**config.mk**
```make
export PLATFORM = ihp-sg13g2
export DESIGN_NAME = y_chopper
export DESIGN_NICKNAME = d
export VERILOG_FILES = /design/src/rtl/y_chopper.sv
export SDC_FILE = /design/constraint.sdc
export NUM_CORES = 1
export LEC_CHECK = 0
export BUFFER_PORTS_ARGS = -buffer_cell sg13g2_buf_1
export CELL_PAD_IN_SITES_DETAIL_PLACEMENT = 1
export CELL_PAD_IN_SITES_GLOBAL_PLACEMENT = 1
export CORE_MARGIN = 24
export CORE_UTILIZATION = 35
export CTS_CLUSTER_DIAMETER = 150
export DETAILED_ROUTE_END_ITERATION = 8
export PLACE_DENSITY = 0.8
export SLEW_MARGIN = 5
export SYNTH_ARGS = -nofsm -noshare
export SYNTH_HDL_FRONTEND = slang
export SYNTH_SLANG_ARGS = --single-unit
```
**constraint.sdc**
```tcl
create_clock -name aclk -period 2.5 [get_ports aclk]
set_input_delay 0.25 -clock aclk [delete_from_list [all_inputs] [get_ports aclk]]
set_output_delay 0.25 -clock aclk [all_outputs]
set_load 0.01 [all_outputs]
```
**src/rtl/y_chopper.sv**
```systemverilog
// y_chopper: vertical crop stage on the AXI-stream pixel path.
// Forwards lines [y_start, y_start+y_size) of each frame, re-encodes tuser
// sync codes (bit0 SOF, bit1 EOF, bit2 SOL, bit3 EOL) and flags malformed frames.
// Optional build macro Y_CHOPPER_SUBSAMPLE_EN adds aclk_y_skip for line subsampling.
module y_chopper #(
  parameter int DATA_W = 64,
  parameter int USER_W = 4,
  parameter int CNT_W  = 16
) (
  input  logic              aclk,
  input  logic              aclk_reset,
  input  logic [CNT_W-1:0]  aclk_y_start,
  input  logic [CNT_W-1:0]  aclk_y_size,
  output logic              aclk_s_tready,
  input  logic              aclk_s_tvalid,
  input  logic [USER_W-1:0] aclk_s_tuser,
  input  logic              aclk_s_tlast,
  input  logic [DATA_W-1:0] aclk_s_tdata,
  input  logic              aclk_m_tready,
  output logic              aclk_m_tvalid,
  output logic [USER_W-1:0] aclk_m_tuser,
  output logic              aclk_m_tlast,
  output logic [DATA_W-1:0] aclk_m_tdata,
  output logic              aclk_frame_error
`ifdef Y_CHOPPER_SUBSAMPLE_EN
  ,
  input  logic [3:0]        aclk_y_skip
`endif
);

  localparam int WW = CNT_W + 2;

  typedef enum logic [1:0] {WAIT_SOF, KEEP, DROP, WAIT_SOL} state_t;

  state_t           state;
  logic [CNT_W-1:0] cnt;
  logic [CNT_W-1:0] y_start_r;
  logic [CNT_W-1:0] y_size_r;
  logic [3:0]       skip_r;
  logic [3:0]       phase;
  logic             sent_any;
  logic             done;

  logic [3:0]       skip_in;
`ifdef Y_CHOPPER_SUBSAMPLE_EN
  assign skip_in = aclk_y_skip;
`else
  assign skip_in = '0;
`endif

  logic unused_tuser;
  assign unused_tuser = ^aclk_s_tuser;

  logic              acc, sof_beat, sol_beat, line_start, in_line;
  logic              s_eof, end_beat;
  logic [CNT_W-1:0]  cur_cnt, cur_start, cur_size, cnt_inc;
  logic [3:0]        cur_skip, cur_phase, phase_adv;
  logic              cur_sent, cur_done;
  logic [CNT_W:0]    win_end;
  logic [WW-1:0]     reach;
  logic              in_window, kept_now, keep_beat, last_kept_line, eof_emit;
  logic              err_next;
  logic [USER_W-1:0] user_out;

  // Stalled output only blocks input when the beat could be kept; a non-SOF beat
  // in DROP can never be kept, so it keeps flowing.
  assign aclk_s_tready = ~aclk_m_tvalid | aclk_m_tready |
                         ((state == DROP) & ~aclk_s_tuser[0]);

  // Per-beat decode: an SOF beat restarts the frame, so it sees fresh config and counters.
  always_comb begin
    acc        = aclk_s_tvalid & aclk_s_tready;
    s_eof      = aclk_s_tuser[1];
    sof_beat   = acc & aclk_s_tuser[0];
    sol_beat   = acc & ~aclk_s_tuser[0] & aclk_s_tuser[2] & (state == WAIT_SOL);
    line_start = sof_beat | sol_beat;
    in_line    = line_start |
                 (acc & ~aclk_s_tuser[0] & ((state == KEEP) | (state == DROP)));

    cur_cnt   = sof_beat ? '0 : cnt;
    cur_phase = sof_beat ? '0 : phase;
    cur_sent  = sof_beat ? 1'b0 : sent_any;
    cur_done  = sof_beat ? 1'b0 : done;
    cur_start = sof_beat ? aclk_y_start : y_start_r;
    cur_size  = sof_beat ? aclk_y_size  : y_size_r;
    cur_skip  = sof_beat ? skip_in      : skip_r;

    win_end        = {1'b0, cur_start} + {1'b0, cur_size};
    reach          = WW'(cur_cnt) + WW'(cur_skip) + WW'(1);
    in_window      = (cur_cnt >= cur_start) && ({1'b0, cur_cnt} < win_end);
    last_kept_line = reach >= {1'b0, win_end};
    kept_now       = line_start ? (in_window && (cur_phase == 4'd0)) : (state == KEEP);
    keep_beat      = in_line & kept_now;
    end_beat       = aclk_s_tlast | s_eof;
    eof_emit       = end_beat & (last_kept_line | s_eof);

    cnt_inc   = (cur_cnt == '1) ? cur_cnt : cur_cnt + 1'b1;
    phase_adv = (cur_phase == cur_skip) ? 4'd0 : cur_phase + 4'd1;

    user_out = '0;
    if (line_start) begin
      if (cur_sent) user_out[2] = 1'b1;
      else          user_out[0] = 1'b1;
    end
    if (end_beat) begin
      if (eof_emit) user_out[1] = 1'b1;
      else          user_out[3] = 1'b1;
    end

    err_next = (sof_beat & (state != WAIT_SOF)) |
               (in_line & ~kept_now & s_eof & cur_sent & ~cur_done);
  end

  // Frame/line FSM, counters and registered output stage.
  always_ff @(posedge aclk) begin
    if (aclk_reset) begin
      state            <= WAIT_SOF;
      cnt              <= '0;
      y_start_r        <= '0;
      y_size_r         <= '0;
      skip_r           <= '0;
      phase            <= '0;
      sent_any         <= 1'b0;
      done             <= 1'b0;
      aclk_m_tvalid    <= 1'b0;
      aclk_m_tuser     <= '0;
      aclk_m_tlast     <= 1'b0;
      aclk_m_tdata     <= '0;
      aclk_frame_error <= 1'b0;
    end else begin
      aclk_frame_error <= err_next;

      if (sof_beat) begin
        y_start_r <= aclk_y_start;
        y_size_r  <= aclk_y_size;
        skip_r    <= skip_in;
      end

      if (in_line) begin
        sent_any <= cur_sent | keep_beat;
        done     <= cur_done | (keep_beat & eof_emit);
        cnt      <= aclk_s_tlast ? cnt_inc : cur_cnt;
        phase    <= (aclk_s_tlast && in_window) ? phase_adv : cur_phase;
        if (s_eof)             state <= WAIT_SOF;
        else if (aclk_s_tlast) state <= WAIT_SOL;
        else if (kept_now)     state <= KEEP;
        else                   state <= DROP;
      end else if (acc && s_eof) begin
        state <= WAIT_SOF;
      end

      if (keep_beat) begin
        aclk_m_tvalid <= 1'b1;
        aclk_m_tuser  <= user_out;
        aclk_m_tlast  <= aclk_s_tlast;
        aclk_m_tdata  <= aclk_s_tdata;
      end else if (aclk_m_tready) begin
        aclk_m_tvalid <= 1'b0;
      end
    end
  end

endmodule

```
# Word-level counts from Yosys, hierarchy flattened
# Cells that the tools add are included.
# word_totals
out_inout_bits	72
reg_bits	131
elab_cells	90
# classes
n_mux	27
bitwise_logic	29
eq_ne	5
addsub	5
order_cmp	3
n_reduce_logical	8
# ops
op	n
two-way mux 16 bit	5
adder 17 x 1 -> 18 bit, second input constant	1
greater-or-equal comparator 18 x 17 -> 1 bit	1
adder 16 x 16 -> 17 bit	1
adder 16 x 4 -> 17 bit	1
less-than comparator 16 x 17 -> 1 bit	1
adder 16 x 1 -> 16 bit, second input constant	1
== test 16 bit, second input constant	1
greater-or-equal comparator 16 bit	1
two-way mux 4 bit	4
bitwise AND 1 bit	15
two-way mux 1 bit	13
two-way mux 2 bit	5
bitwise OR 1 bit	10
nonzero test 2 bit	3
adder 4 x 1 -> 4 bit, second input constant	1
== test 2 bit, second input constant	2
== test 4 bit	1
logical AND 1 bit	4
logical NOT 4 bit	1
NOT 1 bit	4
== test 2 x 1 -> 1 bit, second input constant	1

# Logic depth before layout (Yosys ltp)
# Gate-level depths: netlist of the first run.
# logic_depth
word_depth	17
mapped_depth	21

# Worst setup path before layout of the first run
# Ideal clock, no wire load.
# synth_path
path_type	in2reg
startpoint	in aclk_s_tvalid
endpoint	reg aclk_m_tuser[3]
t_required_ns	2.383
arrival_time_ns	2.410
path_slack_ns	-0.027
path_stages	19
path_cell_list	buf_8 > and2_1 > buf_8 > a221oi_1 > or2_1 > buf_8 > and3_1 > a221oi_1 > or4_1 > a221oi_1 > nand3_1 > a21o_1 > nor2b_1 > or3_2 > buf_8 > buf_16 > buf_8 > nor3_1 > a21o_1
# synth_between
elab_chain_cells	10
word_cells_on_any_way	28
cone_classes	3 x add/sub; 3 x order compare; 8 x mux; 11 x bitwise; 3 x reduce/logical
# synth_rtl
item	line	source
start, declared	15	input logic aclk_s_tvalid,
bitwise AND 1 bit (*)	72	acc = aclk_s_tvalid & aclk_s_tready;
bitwise AND 1 bit	74	sof_beat = acc & aclk_s_tuser[0];
two-way mux 16 bit or two-way mux 4 bit (tied branches)	n/a	
adder 16 x 4 -> 17 bit	n/a	
adder 17 x 1 -> 18 bit	89	reach = WW'(cur_cnt) + WW'(cur_skip) + WW'(1);
greater-or-equal comparator 18 x 17 -> 1 bit	91	last_kept_line = reach >= {1'b0, win_end};
bitwise OR 1 bit	95	eof_emit = end_beat & (last_kept_line | s_eof);
bitwise AND 1 bit	95	
two-way mux 1 bit	106	if (eof_emit) user_out[1] = 1'b1;
two-way mux 1 bit	105	if (end_beat) begin
end signal, assigned	154	aclk_m_tuser <= user_out;
end, declared	21	output logic [USER_W-1:0] aclk_m_tuser,
# Mark *: on every way between the ends. The rest lies on a longest branch, timed or not.
# A chain may end at the register's enable or synchronous reset.

# Worst setup path in the final report of the first run
# layout_path
startpoint	reg aclk_m_tvalid
endpoint	reg aclk_m_tdata[52]
# layout_between
elab_chain_cells	12
word_cells_on_any_way	23
cone_classes	1 x add/sub; 2 x order compare; 5 x mux; 12 x bitwise; 3 x reduce/logical
# layout_rtl
item	line	source
start, declared	20	output logic aclk_m_tvalid,
start signal, assigned	125	aclk_m_tvalid <= 1'b0;
start signal, assigned	153	aclk_m_tvalid <= 1'b1;
start signal, assigned	158	aclk_m_tvalid <= 1'b0;
NOT 1 bit (*)	67	assign aclk_s_tready = ~aclk_m_tvalid | aclk_m_tready |
bitwise OR 1 bit (*) (2 in series)	67	
bitwise AND 1 bit (*)	72	
bitwise AND 1 bit	74	
two-way mux 16 bit	n/a	
adder 16 x 16 -> 17 bit	88	win_end = {1'b0, cur_start} + {1'b0, cur_size};
less-than comparator 16 x 17 -> 1 bit	90	in_window = (cur_cnt >= cur_start) && ({1'b0, cur_cnt} < win_end);
logical AND 1 bit	90	
logical AND 1 bit	92	kept_now = line_start ? (in_window && (cur_phase == 4'd0)) : (state == KEEP);
two-way mux 1 bit	92	
bitwise AND 1 bit (*)	93	keep_beat = in_line & kept_now;
end signal, assigned	156	aclk_m_tdata <= aclk_s_tdata;
end, declared	23	output logic [DATA_W-1:0] aclk_m_tdata,
# Marked as above.

==> results of run 1 <==
report_power, final:
| group | switching (mW) | internal [mW] |
|---|---|---|
| clock | 0.875 | 1.90 |
| combinational | 0.781 | 0.767 |
| sequential | 0.0679 | 3.01 |
| total | 1.72 | 5.68 |
placed cells by master (no fill, tap or decap), drive strengths merged, types with 33 or more instances in the layout:
master | netlist | layout
buf | 134 | 671
nand2 | 181 | 181
a21oi | 170 | 170
tiehi | 1 | 131
dfrbpq | 131 | 131
nand2b | 91 | 91
nor2 | 88 | 88
o21ai | 76 | 76
a221oi | 45 | 45
inv | 41 | 44
a22oi | 40 | 40
nand3 | 39 | 39
nor3 | 37 | 37
xnor2 | 34 | 34
and2 | 33 | 33
per-layer routing:
metal	global-route usage (%)	up-vias	wire, um
Metal5	0	-	1
Metal4	0.2908	2	2898
Metal3	13.92	396	22860
Metal2	25.54	5666	33090
Metal1	-	5902	-
path summary, 6_finish.rpt:
| check | start | end | slack (ps) | depth (start not counted) |
|---|---|---|---|---|
| worst max-delay path | aclk_m_tvalid | aclk_m_tdata[52] | -490 | 22 |
| worst min-delay path | aclk_s_tdata[32] | aclk_m_tdata[32] | 50 | 3 |
| worst max register to register | aclk_m_tvalid | aclk_m_tdata[52] | -490 | 22 |
| worst min register to register | aclk_m_tdata[32] | aclk_m_tdata[32] | 290 | 2 |
synth_stat cells:
cell / number / share of area (%)
tiehi: 1 / 0.041
buf_2: 19 / 0.97
buf_4: 5 / 0.41
mux2_1: 11 / 1.1
nor4_2: 1 / 0.12
inv_1: 41 / 1.3
a21oi_1: 170 / 8.7
o21ai_1: 76 / 3.9
a22oi_1: 40 / 2.4
or3_2: 2 / 0.16
or3_1: 6 / 0.43
or4_1: 10 / 0.82
or2_1: 27 / 1.4
xor2_1: 23 / 1.9
and4_1: 5 / 0.41
nor4_1: 12 / 0.73
nor2b_1: 18 / 0.92
nand4_1: 12 / 0.73
xnor2_1: 34 / 2.8
and2_1: 33 / 1.7
nand2_1: 178 / 7.3
buf_8: 20 / 2.7
nand3_1: 39 / 2.0
nor2_1: 88 / 3.6
buf_16: 1 / 0.25
buf_1: 89 / 3.6
a221oi_1: 45 / 3.7
nand2b_1: 91 / 4.6
nor3_1: 36 / 1.8
a21o_1: 28 / 2.0
nor3_2: 1 / 0.092
nand2_2: 3 / 0.18
dfrbpq_1: 131 / 36
nor2b_2: 1 / 0.071
and3_1: 9 / 0.64
nand3b_1: 9 / 0.64
state kept, by name, indices dropped and copies added (netlist names):
name              cells
aclk_frame_error      1
aclk_m_tdata         64
aclk_m_tlast          1
aclk_m_tuser          4
aclk_m_tvalid         1
cnt                  16
done                  1
phase                 4
sent_any              1
skip_r                4
state                 2
y_size_r             16
y_start_r            16
final cells by class:
type / instances / area [um2] / share of cell area (%)
Multi-Input combinational cell: 1008 / 10070 / 39.67
Sequential cell: 131 / 6425 / 25.31
Timing Repair Buffer: 647 / 6183 / 24.36
Clock buffer: 49 / 1504 / 5.925
Tie cell: 131 / 950.7 / 3.745
Inverter: 41 / 235.9 / 0.9291
Clock inverter: 3 / 16.33 / 0.06432
worst max-delay path, delay by kind of cell, from the launching register on:
kind,cells,cell delay [ps]
buffers and inverters,9,880
DFF,1,200
xor gates and xnor gates,1,170
and+or+nand+nor,5,750
AOI/OAI and AO/OA,7,850
repair_timing:
item,CTS,global route
endpoints found under the hold margin,0,25
gates resized for setup,100,67
endpoints found under the setup margin,95,94
hold buffers,0,25
setup buffers,34,22
pin swaps,84,41
cell families (layout without fill, tap and decap cells):
family	count (synthesis)	in the layout	share of synthesized area (%)
compound gates	359	359	20.65
flops	131	131	36.06
other cells	1	131	0.04078
buf+inv	175	740	9.165
simple gates	581	581	28.32
mux	11	11	1.121
xor+xnor	57	57	4.649
==> metrics.yaml, run 1 <==
outcome:
  status: "finished, violations left"
  violations: "fanout limit, setup timing"
clock_tree:
  root_buffer: "buf_8"
  cts_tree: "done"
  cts_sinks: 131
  insertion_delay_ps: 380
  clk_pin_slew_ps: 30
  clockBufferDepth: 3
  htree_levels: 5
  numCtsBuffers: 49
place:
  place_area_um2: 21770
  dp.cells: 1885
  place_congestion: 0.5748
  port_buffers: 175
  pre_cts_slack_ps: -551.2
  dpl.hpwl_um: 42040
logic_synthesis:
  synth_seq_cells: 131
  synth_area_um2: 17800
  yosys_warnings: 1
  synthCells: 1315
  avgSynthCellArea_um2: 13.54
  synth_cell_types: 36
  ys_seq_area_share_pct: 36.06
final_layout:
  fin_util_pct: 50.57
  fillers: 3709
  diodes: 0
  area_growth_pct: 42.63
  fin_nets: 2114
  final_area_um2: 25390
  finalNonFillerCells: 2010
  drive_above_1_share_pct: 11.14
timing:
  drv_fanout: 1
  tns_ps: -28370
  fmax_ghz: 0.3348
  worst_slew_pin_slew_ps: 398.5
  slew_headroom_pct: 84.11
  finalHoldViolCount: 0
  fin_ws_ps: -486.4
  slew_violations: 0
  holdWs_ps: 53.11
  min_period_ps: 2986
  setup-violations-final: 79
  rsz0062_at_grt: "yes"
  min_period_over_period_pct: 119.5
  clock_skew_ps: 21.17
detailed_routing:
  vias: 11966
  via_per_inst: 5.953
  drt_iter0_markers: 681
  dr.pass1.iters: 5
  ant_nets: 0
  remaining_drc_errors: 0
  wirelength_um: 58850
  wire_per_inst_um: 29.28
grt:
  grt_pass1_wl_um: 84180
  grt_max_degree: 17
  grt_pass1_vias: 12039
  grt_use_total_pct: 9.621
  antenna_found_initial: 0
  globalRouteOverflowTotal: 0
floorplan:
  coreArea_um2: 50210
  tap_cells: 0
  initial_core_util_pct: 35.45
  io_pins: 177
  die_h_um: 273.5
  die-area_um2: 74810
  die_width_um: 273.5
  rows: 59
power:
  p_leak_nw: 1481
  finalPower_mw: 7.407
  power.density_nw_per_um2: 291.8
  ir_worst_vdd_mv: 4.927
flow_run:
  cap_violations: 0
setup_path:
  cp.arrival_ps: 3220
  required_ps: 2730
  crit_path_frequent_cell: "buf_16"
  cp-start-kind: "register"
  crit_slowest_cell: "or3_2"
  worstPathMaxFanout: 8
  path_class: "register to register"
  max_stage_delay_ps: 240
  crit_chain: "nor2b_2, nor2_1, buf_2, buf_1, a21o_1, o21ai_1, a221oi_1, xnor2_1, buf_1, o21ai_1, a21oi_1, nor4_2, buf_2, a221oi_1, or3_2, buf_16, buf_8, buf_16, buf_16, buf_16, nand2b_1, a21oi_1"
  critPathCaptureType: "register"
min_path:
  hold_path_class: "primary input to register"
Note: power is estimated with default switching activity, not from simulation.
==> run 2: changes to the inputs <==
Settings changed: CELL_PAD_IN_SITES_GLOBAL_PLACEMENT 1 to 2, CORE_UTILIZATION 35 to 33, PLACE_DENSITY 0.8 to 0.9.
Clock period 2.5 ns to 2.67 ns, I/O delays scaled along.
==> metrics.yaml, run 2 (synthesis gave the netlist of run 1 again) <==
outcome:
  status: "finished, violations left"  # unchanged
  violations: "fanout limit, setup timing"  # unchanged
setup_path:
  cp_top_family: "simple AND/OR/NAND/NOR gates"  # was buffers and inverters
  reg2reg_from: "aclk_m_tvalid"  # unchanged
  crit_slowest_cell: "or3_2"  # unchanged
  cp.arrival_ps: 3140  # was 3220 ps
  r2r_slack_ps: -250  # was -490 ps
  critPathBufInv: 10  # was 9
  crit_chain: "nor2b_2, buf_2, buf_8, nor4_1, a221oi_1, buf_2, a21oi_2, nor2b_2, buf_2, o21ai_1, buf_2, nand3_1, nand4_1, buf_2, buf_1, o21ai_1, a221oi_1, or3_2, buf_16, buf_16, buf_16, nand2b_1, a21oi_1"  # was nor2b_2, nor2_1, buf_2, buf_1, a21o_1, o21ai_1, a221oi_1, xnor2_1, buf_1, o21ai_1, a21oi_1, nor4_2, buf_2, a221oi_1, or3_2, buf_16, buf_8, buf_16, buf_16, buf_16, nand2b_1, a21oi_1
  cp-start-kind: "register"  # unchanged
  required_ps: 2900  # was 2730 ps
  critPathCaptureType: "register"  # unchanged
  rr_endpoint: "aclk_m_tdata[30]"  # was aclk_m_tdata[52]
  worstPathMaxFanout: 8  # unchanged
  r2r_cells: 23  # was 22
  path_class: "register to register"  # unchanged
  max_stage_delay_ps: 240  # about the same
  crit_path_frequent_cell: "buf_2"  # was buf_16
detailed_routing:
  metal4_length_um: 1654  # was 2898 um
  wirelength_um: 52940  # was 58850 um
  vias: 11265  # was 11966
  dr_wl_metal3_um: 21980  # was 22860 um
  via_per_inst: 5.777  # was 5.953
  drt_iter0_markers: 547  # was 681
  wl_metal2_um: 29270  # was 33090 um
  remaining_drc_errors: 0  # unchanged
  wire_per_inst_um: 27.15  # was 29.28 um
  ant_nets: 0  # unchanged
  dr.pass1.iters: 5  # unchanged
timing:
  setup-violations-final: 79  # unchanged
  fin_ws_ps: -245.7  # was -486.4 ps
  worst_slew_pin_slew_ps: 296.4  # was 398.5 ps
  min_period_over_period_pct: 109.2  # was 119.5%
  holdWs_ps: 67.26  # was 53.11 ps
  slew_violations: 0  # unchanged
  drv_fanout: 1  # unchanged
  clock_skew_ps: 11.22  # was 21.17 ps
  min_period_ps: 2916  # was 2986 ps
  tns_ps: -14220  # was -28370 ps
  rsz0062_at_grt: "yes"  # unchanged
  finalHoldViolCount: 0  # unchanged
  fmax_ghz: 0.3430  # was 0.3348 GHz
  slew_headroom_pct: 88.18  # was 84.11%
floorplan:
  rows: 60  # was 59
  coreArea_um2: 52580  # was 50210 um2
  io_pins: 177  # unchanged
  die_h_um: 280.2  # was 273.5 um
  die_width_um: 280.2  # was 273.5 um
  die-area_um2: 78540  # was 74810 um2
  initial_core_util_pct: 33.85  # was 35.45%
  tap_cells: 0  # unchanged
min_path:
  hp-start: "aclk_s_tdata[54]"  # was aclk_s_tdata[32]
  hold_path_depth: 3  # unchanged
  hold_path_class: "primary input to register"  # unchanged
  worstHoldEndpoint: "aclk_m_tdata[54]"  # was aclk_m_tdata[32]
grt:
  grt_max_degree: 17  # unchanged
  grt_pass1_vias: 11842  # was 12039
  grt_use_total_pct: 8.639  # was 9.621%
  antenna_found_initial: 0  # unchanged
  globalRouteOverflowTotal: 0  # unchanged
  grt_pass1_wl_um: 80130  # was 84180 um
power:
  p_leak_nw: 1671  # was 1481 nW
  switchingPower_mw: 1.530  # was 1.724 mW
  seqPwrFrac_pct: 42.4  # was 41.6%
  finalPower_mw: 6.810  # was 7.407 mW
  power.density_nw_per_um2: 276.1  # was 291.8 nW/um2
  p_int_mw: 5.278  # was 5.682 mW
  switching_share_pct: 22.47  # was 23.27%
  ir_worst_vdd_mv: 4.923  # was 4.927 mV
  clkPwrFrac_pct: 37.8  # was 37.5%
  combPwrFrac_pct: 19.8  # was 20.9%
flow_run:
  cap_violations: 0  # unchanged
clock_tree:
  htree_levels: 5  # unchanged
  cts_hold_buffers: 0  # unchanged
  clk_pin_slew_ps: 20  # was 30 ps
  numCtsBuffers: 49  # unchanged
  cts_sinks: 131  # unchanged
  cts_tree: "done"  # unchanged
  root_buffer: "buf_8"  # unchanged
  insertion_delay_ps: 370  # was 380 ps
  clockBufferDepth: 3  # unchanged
final_layout:
  top_register: "aclk_m_tdata"  # unchanged
  diodes: 0  # unchanged
  fin_nets: 2054  # was 2114
  layout_commonest_cell: "buf_1"  # unchanged
  area_growth_pct: 38.59  # was 42.63%
  fillers: 3930  # was 3709
  largest_reg_flops: 64  # unchanged
  drive_above_1_share_pct: 10.77  # was 11.14%
  layout_common_cells: "495 x buf_1, 164 x nand2_1, 137 x a21oi_1"  # was 525 x buf_1, 161 x nand2_1, 137 x a21oi_1
place:
  port_buffers: 175  # unchanged
  dpl.hpwl_um: 40670  # was 42040 um
  place_congestion: 0.5629  # was 0.5748
run 2: changes by cell type in the layout (fill, tap and decap cells not counted), sizes merged:
cell / change
buf: -35
dlygate4sd3: -25
run 2: repair_timing:
item,CTS,global route
setup buffers,37,24
endpoints found under the setup margin,91,91
gates cloned,0,0
resized for setup,91,64
pin swaps,80,63
run 2: tightest hold or removal path, cell delays in order:
cell	delay [ps]
buf_1	50
nand2_1	30
a21oi_1	50
run 2: stage by stage:
| step | setup WS [ps] | util [%] | instance area [um2] | instances |
|---|---|---|---|---|
| final | -245.7 | 46.92 | 24670 | 1950 |
| after global routing | -425.8 | 46.92 | 24670 | 1950 |
| after CTS | -22.57 | 45.80 | 24080 | 1934 |
| after detailed placement | -453.4 | 40.90 | 21500 | 1846 |
| after global placement | -292.9 | 40.90 | 21500 | 1846 |
| after floorplan | 125.9 | - | 18740 | 1445 |
run 2: how the worst max path moves through the flow:
stage                    startpoint               end  cells past startpoint
floorplan             aclk_s_tvalid   aclk_m_tuser[3]                     19
global placement      aclk_m_tready  aclk_m_tdata[55]                     20
detailed placement  aclk_s_tuser[0]  aclk_m_tdata[53]                     20
CTS                   aclk_m_tvalid  aclk_m_tdata[40]                     22
finish                aclk_m_tvalid  aclk_m_tdata[30]                     23
global route          aclk_m_tvalid  aclk_m_tdata[30]                     23
run 2: routing by layer:
| layer | track usage (%) | part of all wire [%] | vias to the layer above |
|---|---|---|---|
| Metal4 | 0.09903 | 3.1 | 2 |
| Metal3 | 13.21 | 42 | 249 |
| Metal2 | 22.19 | 55 | 5239 |
| Metal1 | - | - | 5775 |
| Metal5 | 0 | 0.066 | - |
run 2: area by class of cell:
class	count	area, um2	share of cell area, %
Inverter	41	228.6	0.9267
Clock inverter	3	16.33	0.06620
Clock buffer	49	1504	6.097
Multi-Input combinational cell	1008	10040	40.70
Sequential cell	131	6421	26.03
Timing Repair Buffer	587	5509	22.33
Tie cell	131	950.7	3.854
run 2: power groups by stage:
stage | logic (mW) | registers (mW) | clock network [mW]
floorplan | 0.706 | 2.89 | 0
global placement | 1.02 | 2.90 | 0
detailed placement | 1.06 | 2.91 | 0
CTS | 1.24 | 2.89 | 2.60
global route | 1.47 | 2.90 | 2.70
finish | 1.35 | 2.89 | 2.57
==> run 3: changes to the inputs <==
--- a/config.mk
+++ b/config.mk
@@ -11,6 +11,6 @@
 export CORE_MARGIN = 24
-export CORE_UTILIZATION = 33
+export CORE_UTILIZATION = 35
 export CTS_CLUSTER_DIAMETER = 150
 export DETAILED_ROUTE_END_ITERATION = 8
-export PLACE_DENSITY = 0.9
+export PLACE_DENSITY = 0.91
 export SLEW_MARGIN = 5
==> constraint.sdc (replaced) <==
create_clock -name aclk -period 3.3 [get_ports aclk]
set_input_delay 0.66 -clock aclk [delete_from_list [all_inputs] [get_ports aclk]]
set_output_delay 0.66 -clock aclk [all_outputs]
set_load 0.01 [all_outputs]
==> metrics.yaml, run 3 (synthesis gave the netlist of run 1 again) <==
setup_path:
  rr_endpoint: "aclk_m_tdata[24]"  # was aclk_m_tdata[30]
  cp.arrival_ps: 3470  # was 3140 ps
  crit_chain: "buf_1, and2_1, buf_8, buf_8, buf_2, a21oi_1, a21o_1, a221oi_1, o21ai_1, nor3_2, or2_1, nand4_1, buf_1, nor4_2, buf_2, a221oi_1, or3_2, buf_8, buf_8, buf_2, buf_8, nand2b_1, a21oi_1"  # was nor2b_2, buf_2, buf_8, nor4_1, a221oi_1, buf_2, a21oi_2, nor2b_2, buf_2, o21ai_1, buf_2, nand3_1, nand4_1, buf_2, buf_1, o21ai_1, a221oi_1, or3_2, buf_16, buf_16, buf_16, nand2b_1, a21oi_1
  worstPathMaxFanout: 8  # unchanged
  r2r_slack_ps: 220  # was -250 ps
  cp-start-kind: "primary input"  # was register
  crit_path_frequent_cell: "buf_8"  # was buf_2
  r2r_cells: 21  # was 23
  required_ps: 3540  # was 2900 ps
  path_class: "primary input to register"  # was register to register
  critPathCaptureType: "register"  # unchanged
  max_stage_delay_ps: 230  # was 240 ps
  crit_slowest_cell: "or3_2"  # unchanged
  reg2reg_from: "aclk_m_tvalid"  # unchanged
floorplan:
  initial_core_util_pct: 35.45  # was 33.85%
  die_width_um: 273.5  # was 280.2 um
  die_h_um: 273.5  # was 280.2 um
  rows: 59  # was 60
  coreArea_um2: 50210  # was 52580 um2
  die-area_um2: 74810  # was 78540 um2
  tap_cells: 0  # unchanged
  io_pins: 177  # unchanged
power:
  ir_worst_vdd_mv: 8.553  # was 4.923 mV
  finalPower_mw: 5.294  # was 6.810 mW
  power.density_nw_per_um2: 234.7  # was 276.1 nW/um2
  p_leak_nw: 1641  # was 1671 nW
outcome:
  status: "finished, violations left"  # unchanged
  violations: "fanout limit"  # was fanout limit, setup timing
place:
  place_congestion: 0.5464  # was 0.5629
  port_buffers: 175  # unchanged
  pre_cts_slack_ps: -338.9  # was -453.4 ps
  dpl.hpwl_um: 39200  # was 40670 um
grt:
  grt_pass1_vias: 11164  # was 11842
  use_metal3_pct: 13.31  # was 13.21%
  globalRouteOverflowTotal: 0  # unchanged
  use_metal2_pct: 21.38  # was 22.19%
  grt_use_total_pct: 8.481  # was 8.639%
  grt_pass1_wl_um: 74540  # was 80130 um
  busiest_layer: "Metal2"  # unchanged
  grt_max_degree: 17  # unchanged
  antenna_found_initial: 0  # unchanged
  grt.metal4_usage_pct: 0.07560  # was 0.09903%
clock_tree:
  htree_levels: 5  # unchanged
  insertion_delay_ps: 380  # was 370 ps
  cts_sinks: 131  # unchanged
  clk_pin_slew_ps: 30  # was 20 ps
  numCtsBuffers: 49  # unchanged
  cts_tree: "done"  # unchanged
  root_buffer: "buf_8"  # unchanged
  clockBufferDepth: 3  # unchanged
  cts_hold_buffers: 0  # unchanged
final_layout:
  diodes: 0  # unchanged
  fin_nets: 1905  # was 2054
  fin_util_pct: 44.94  # was 46.92%
  area_growth_pct: 26.75  # was 38.59%
  largest_reg_flops: 64  # unchanged
  layout_common_cells: "384 x buf_1, 178 x nand2_1, 170 x a21oi_1"  # was 495 x buf_1, 164 x nand2_1, 137 x a21oi_1
  top_register: "aclk_m_tdata"  # unchanged
  drive_above_1_share_pct: 6.441  # was 10.77%
  layout_commonest_cell: "buf_1"  # unchanged
timing:
  min_period_ps: 3229
  clock_skew_ps: 15.77  # was 11.22 ps
  finalHoldViolCount: 0  # unchanged
  tns_ps: 0  # was -14220 ps
  fin_ws_ps: 71.07  # was -245.7 ps
  setup-violations-final: 0  # was 79
  min_period_over_period_pct: 97.85
  slew_headroom_pct: 83.95  # was 88.18%
  drv_fanout: 1  # unchanged
  worst_slew_pin_slew_ps: 402.4  # was 296.4 ps
  holdWs_ps: 291.2  # was 67.26 ps
  fmax_ghz: 0.3097
  slew_violations: 0  # unchanged
detailed_routing:
  dr_wl_metal3_um: 20660  # was 21980 um
  wirelength_um: 48390  # was 52940 um
  via_per_inst: 5.768  # was 5.777
  wire_per_inst_um: 26.87  # was 27.15 um
  drt_iter0_markers: 500  # was 547
  metal4_length_um: 1023  # was 1654 um
  dr.pass1.iters: 4  # was 5
  remaining_drc_errors: 0  # unchanged
  wl_metal2_um: 26700  # was 29270 um
  vias: 10389  # was 11265
  ant_nets: 0  # unchanged
min_path:
  hold_path_depth: 2  # was 3
  hold_path_class: "register to register"  # was primary input to register
  hp-start: "done"  # was aclk_s_tdata[54]
  worstHoldEndpoint: "done"  # was aclk_m_tdata[54]
flow_run:
  cap_violations: 0  # unchanged
run 3: cell count changes in the layout (fill, tap and decap cells not counted), sizes merged:
cell  change
buf     -149
run 3: report_power, final:
part	switching, mW	internal (mW)
Combinational	0.478	0.401
Clock	0.638	1.44
Sequential	0.0545	2.28
run 3: final cells by class:
class | instances | area [um2]
Fill cell | 3808 | 27650
Multi-Input combinational cell | 1008 | 9776
Clock inverter | 3 | 16.33
Inverter | 41 | 223.2
Clock buffer | 49 | 1504
Timing Repair Buffer | 438 | 3672
Sequential cell | 131 | 6418
Tie cell | 131 | 950.7
run 3: repair_timing:
action / 4_1_cts / 5_1_grt
setup buffers: 0 / 5
resized for setup: 0 / 7
endpoints found under the setup margin: 0 / 10
run 3: per-stage QoR:
step / instances / cell area [um2]
floorplan: 1445 / 18740
global placement: 1743 / 20960
detailed placement: 1744 / 20970
CTS: 1796 / 22490
global route: 1801 / 22560
finish: 1801 / 22560
run 3: worst max path at each step:
stage,start,end,slack (ps),depth (start not counted)
2_1_floorplan,aclk_s_tvalid,aclk_m_tuser[3],360,19
3_3_place_gp,aclk_s_tuser[0],aclk_m_tdata[40],-80,22
3_5_place_dp,aclk_m_tready,aclk_m_tdata[24],-340,22
4_1_cts,aclk_m_tready,aclk_m_tdata[24],20,22
5_1_grt,aclk_m_tready,aclk_m_tdata[24],-40,22
6_report,aclk_s_tuser[0],aclk_m_tdata[24],70,23
run 3: critical path: cells and delay by family:
kind,cells,cell delay [ps]
AO/OA/AOI/OAI,6,770
buffers and inverters,10,1020
AND/OR/NAND/NOR,7,990
run 3: layer usage:
| layer | vias up | part of all wire, % |
|---|---|---|
| Metal3 | 168 | 43 |
| Metal4 | 0 | 2.1 |
| Metal1 | 5472 | - |
| Metal2 | 4749 | 55 |
| Metal5 | - | 0 |
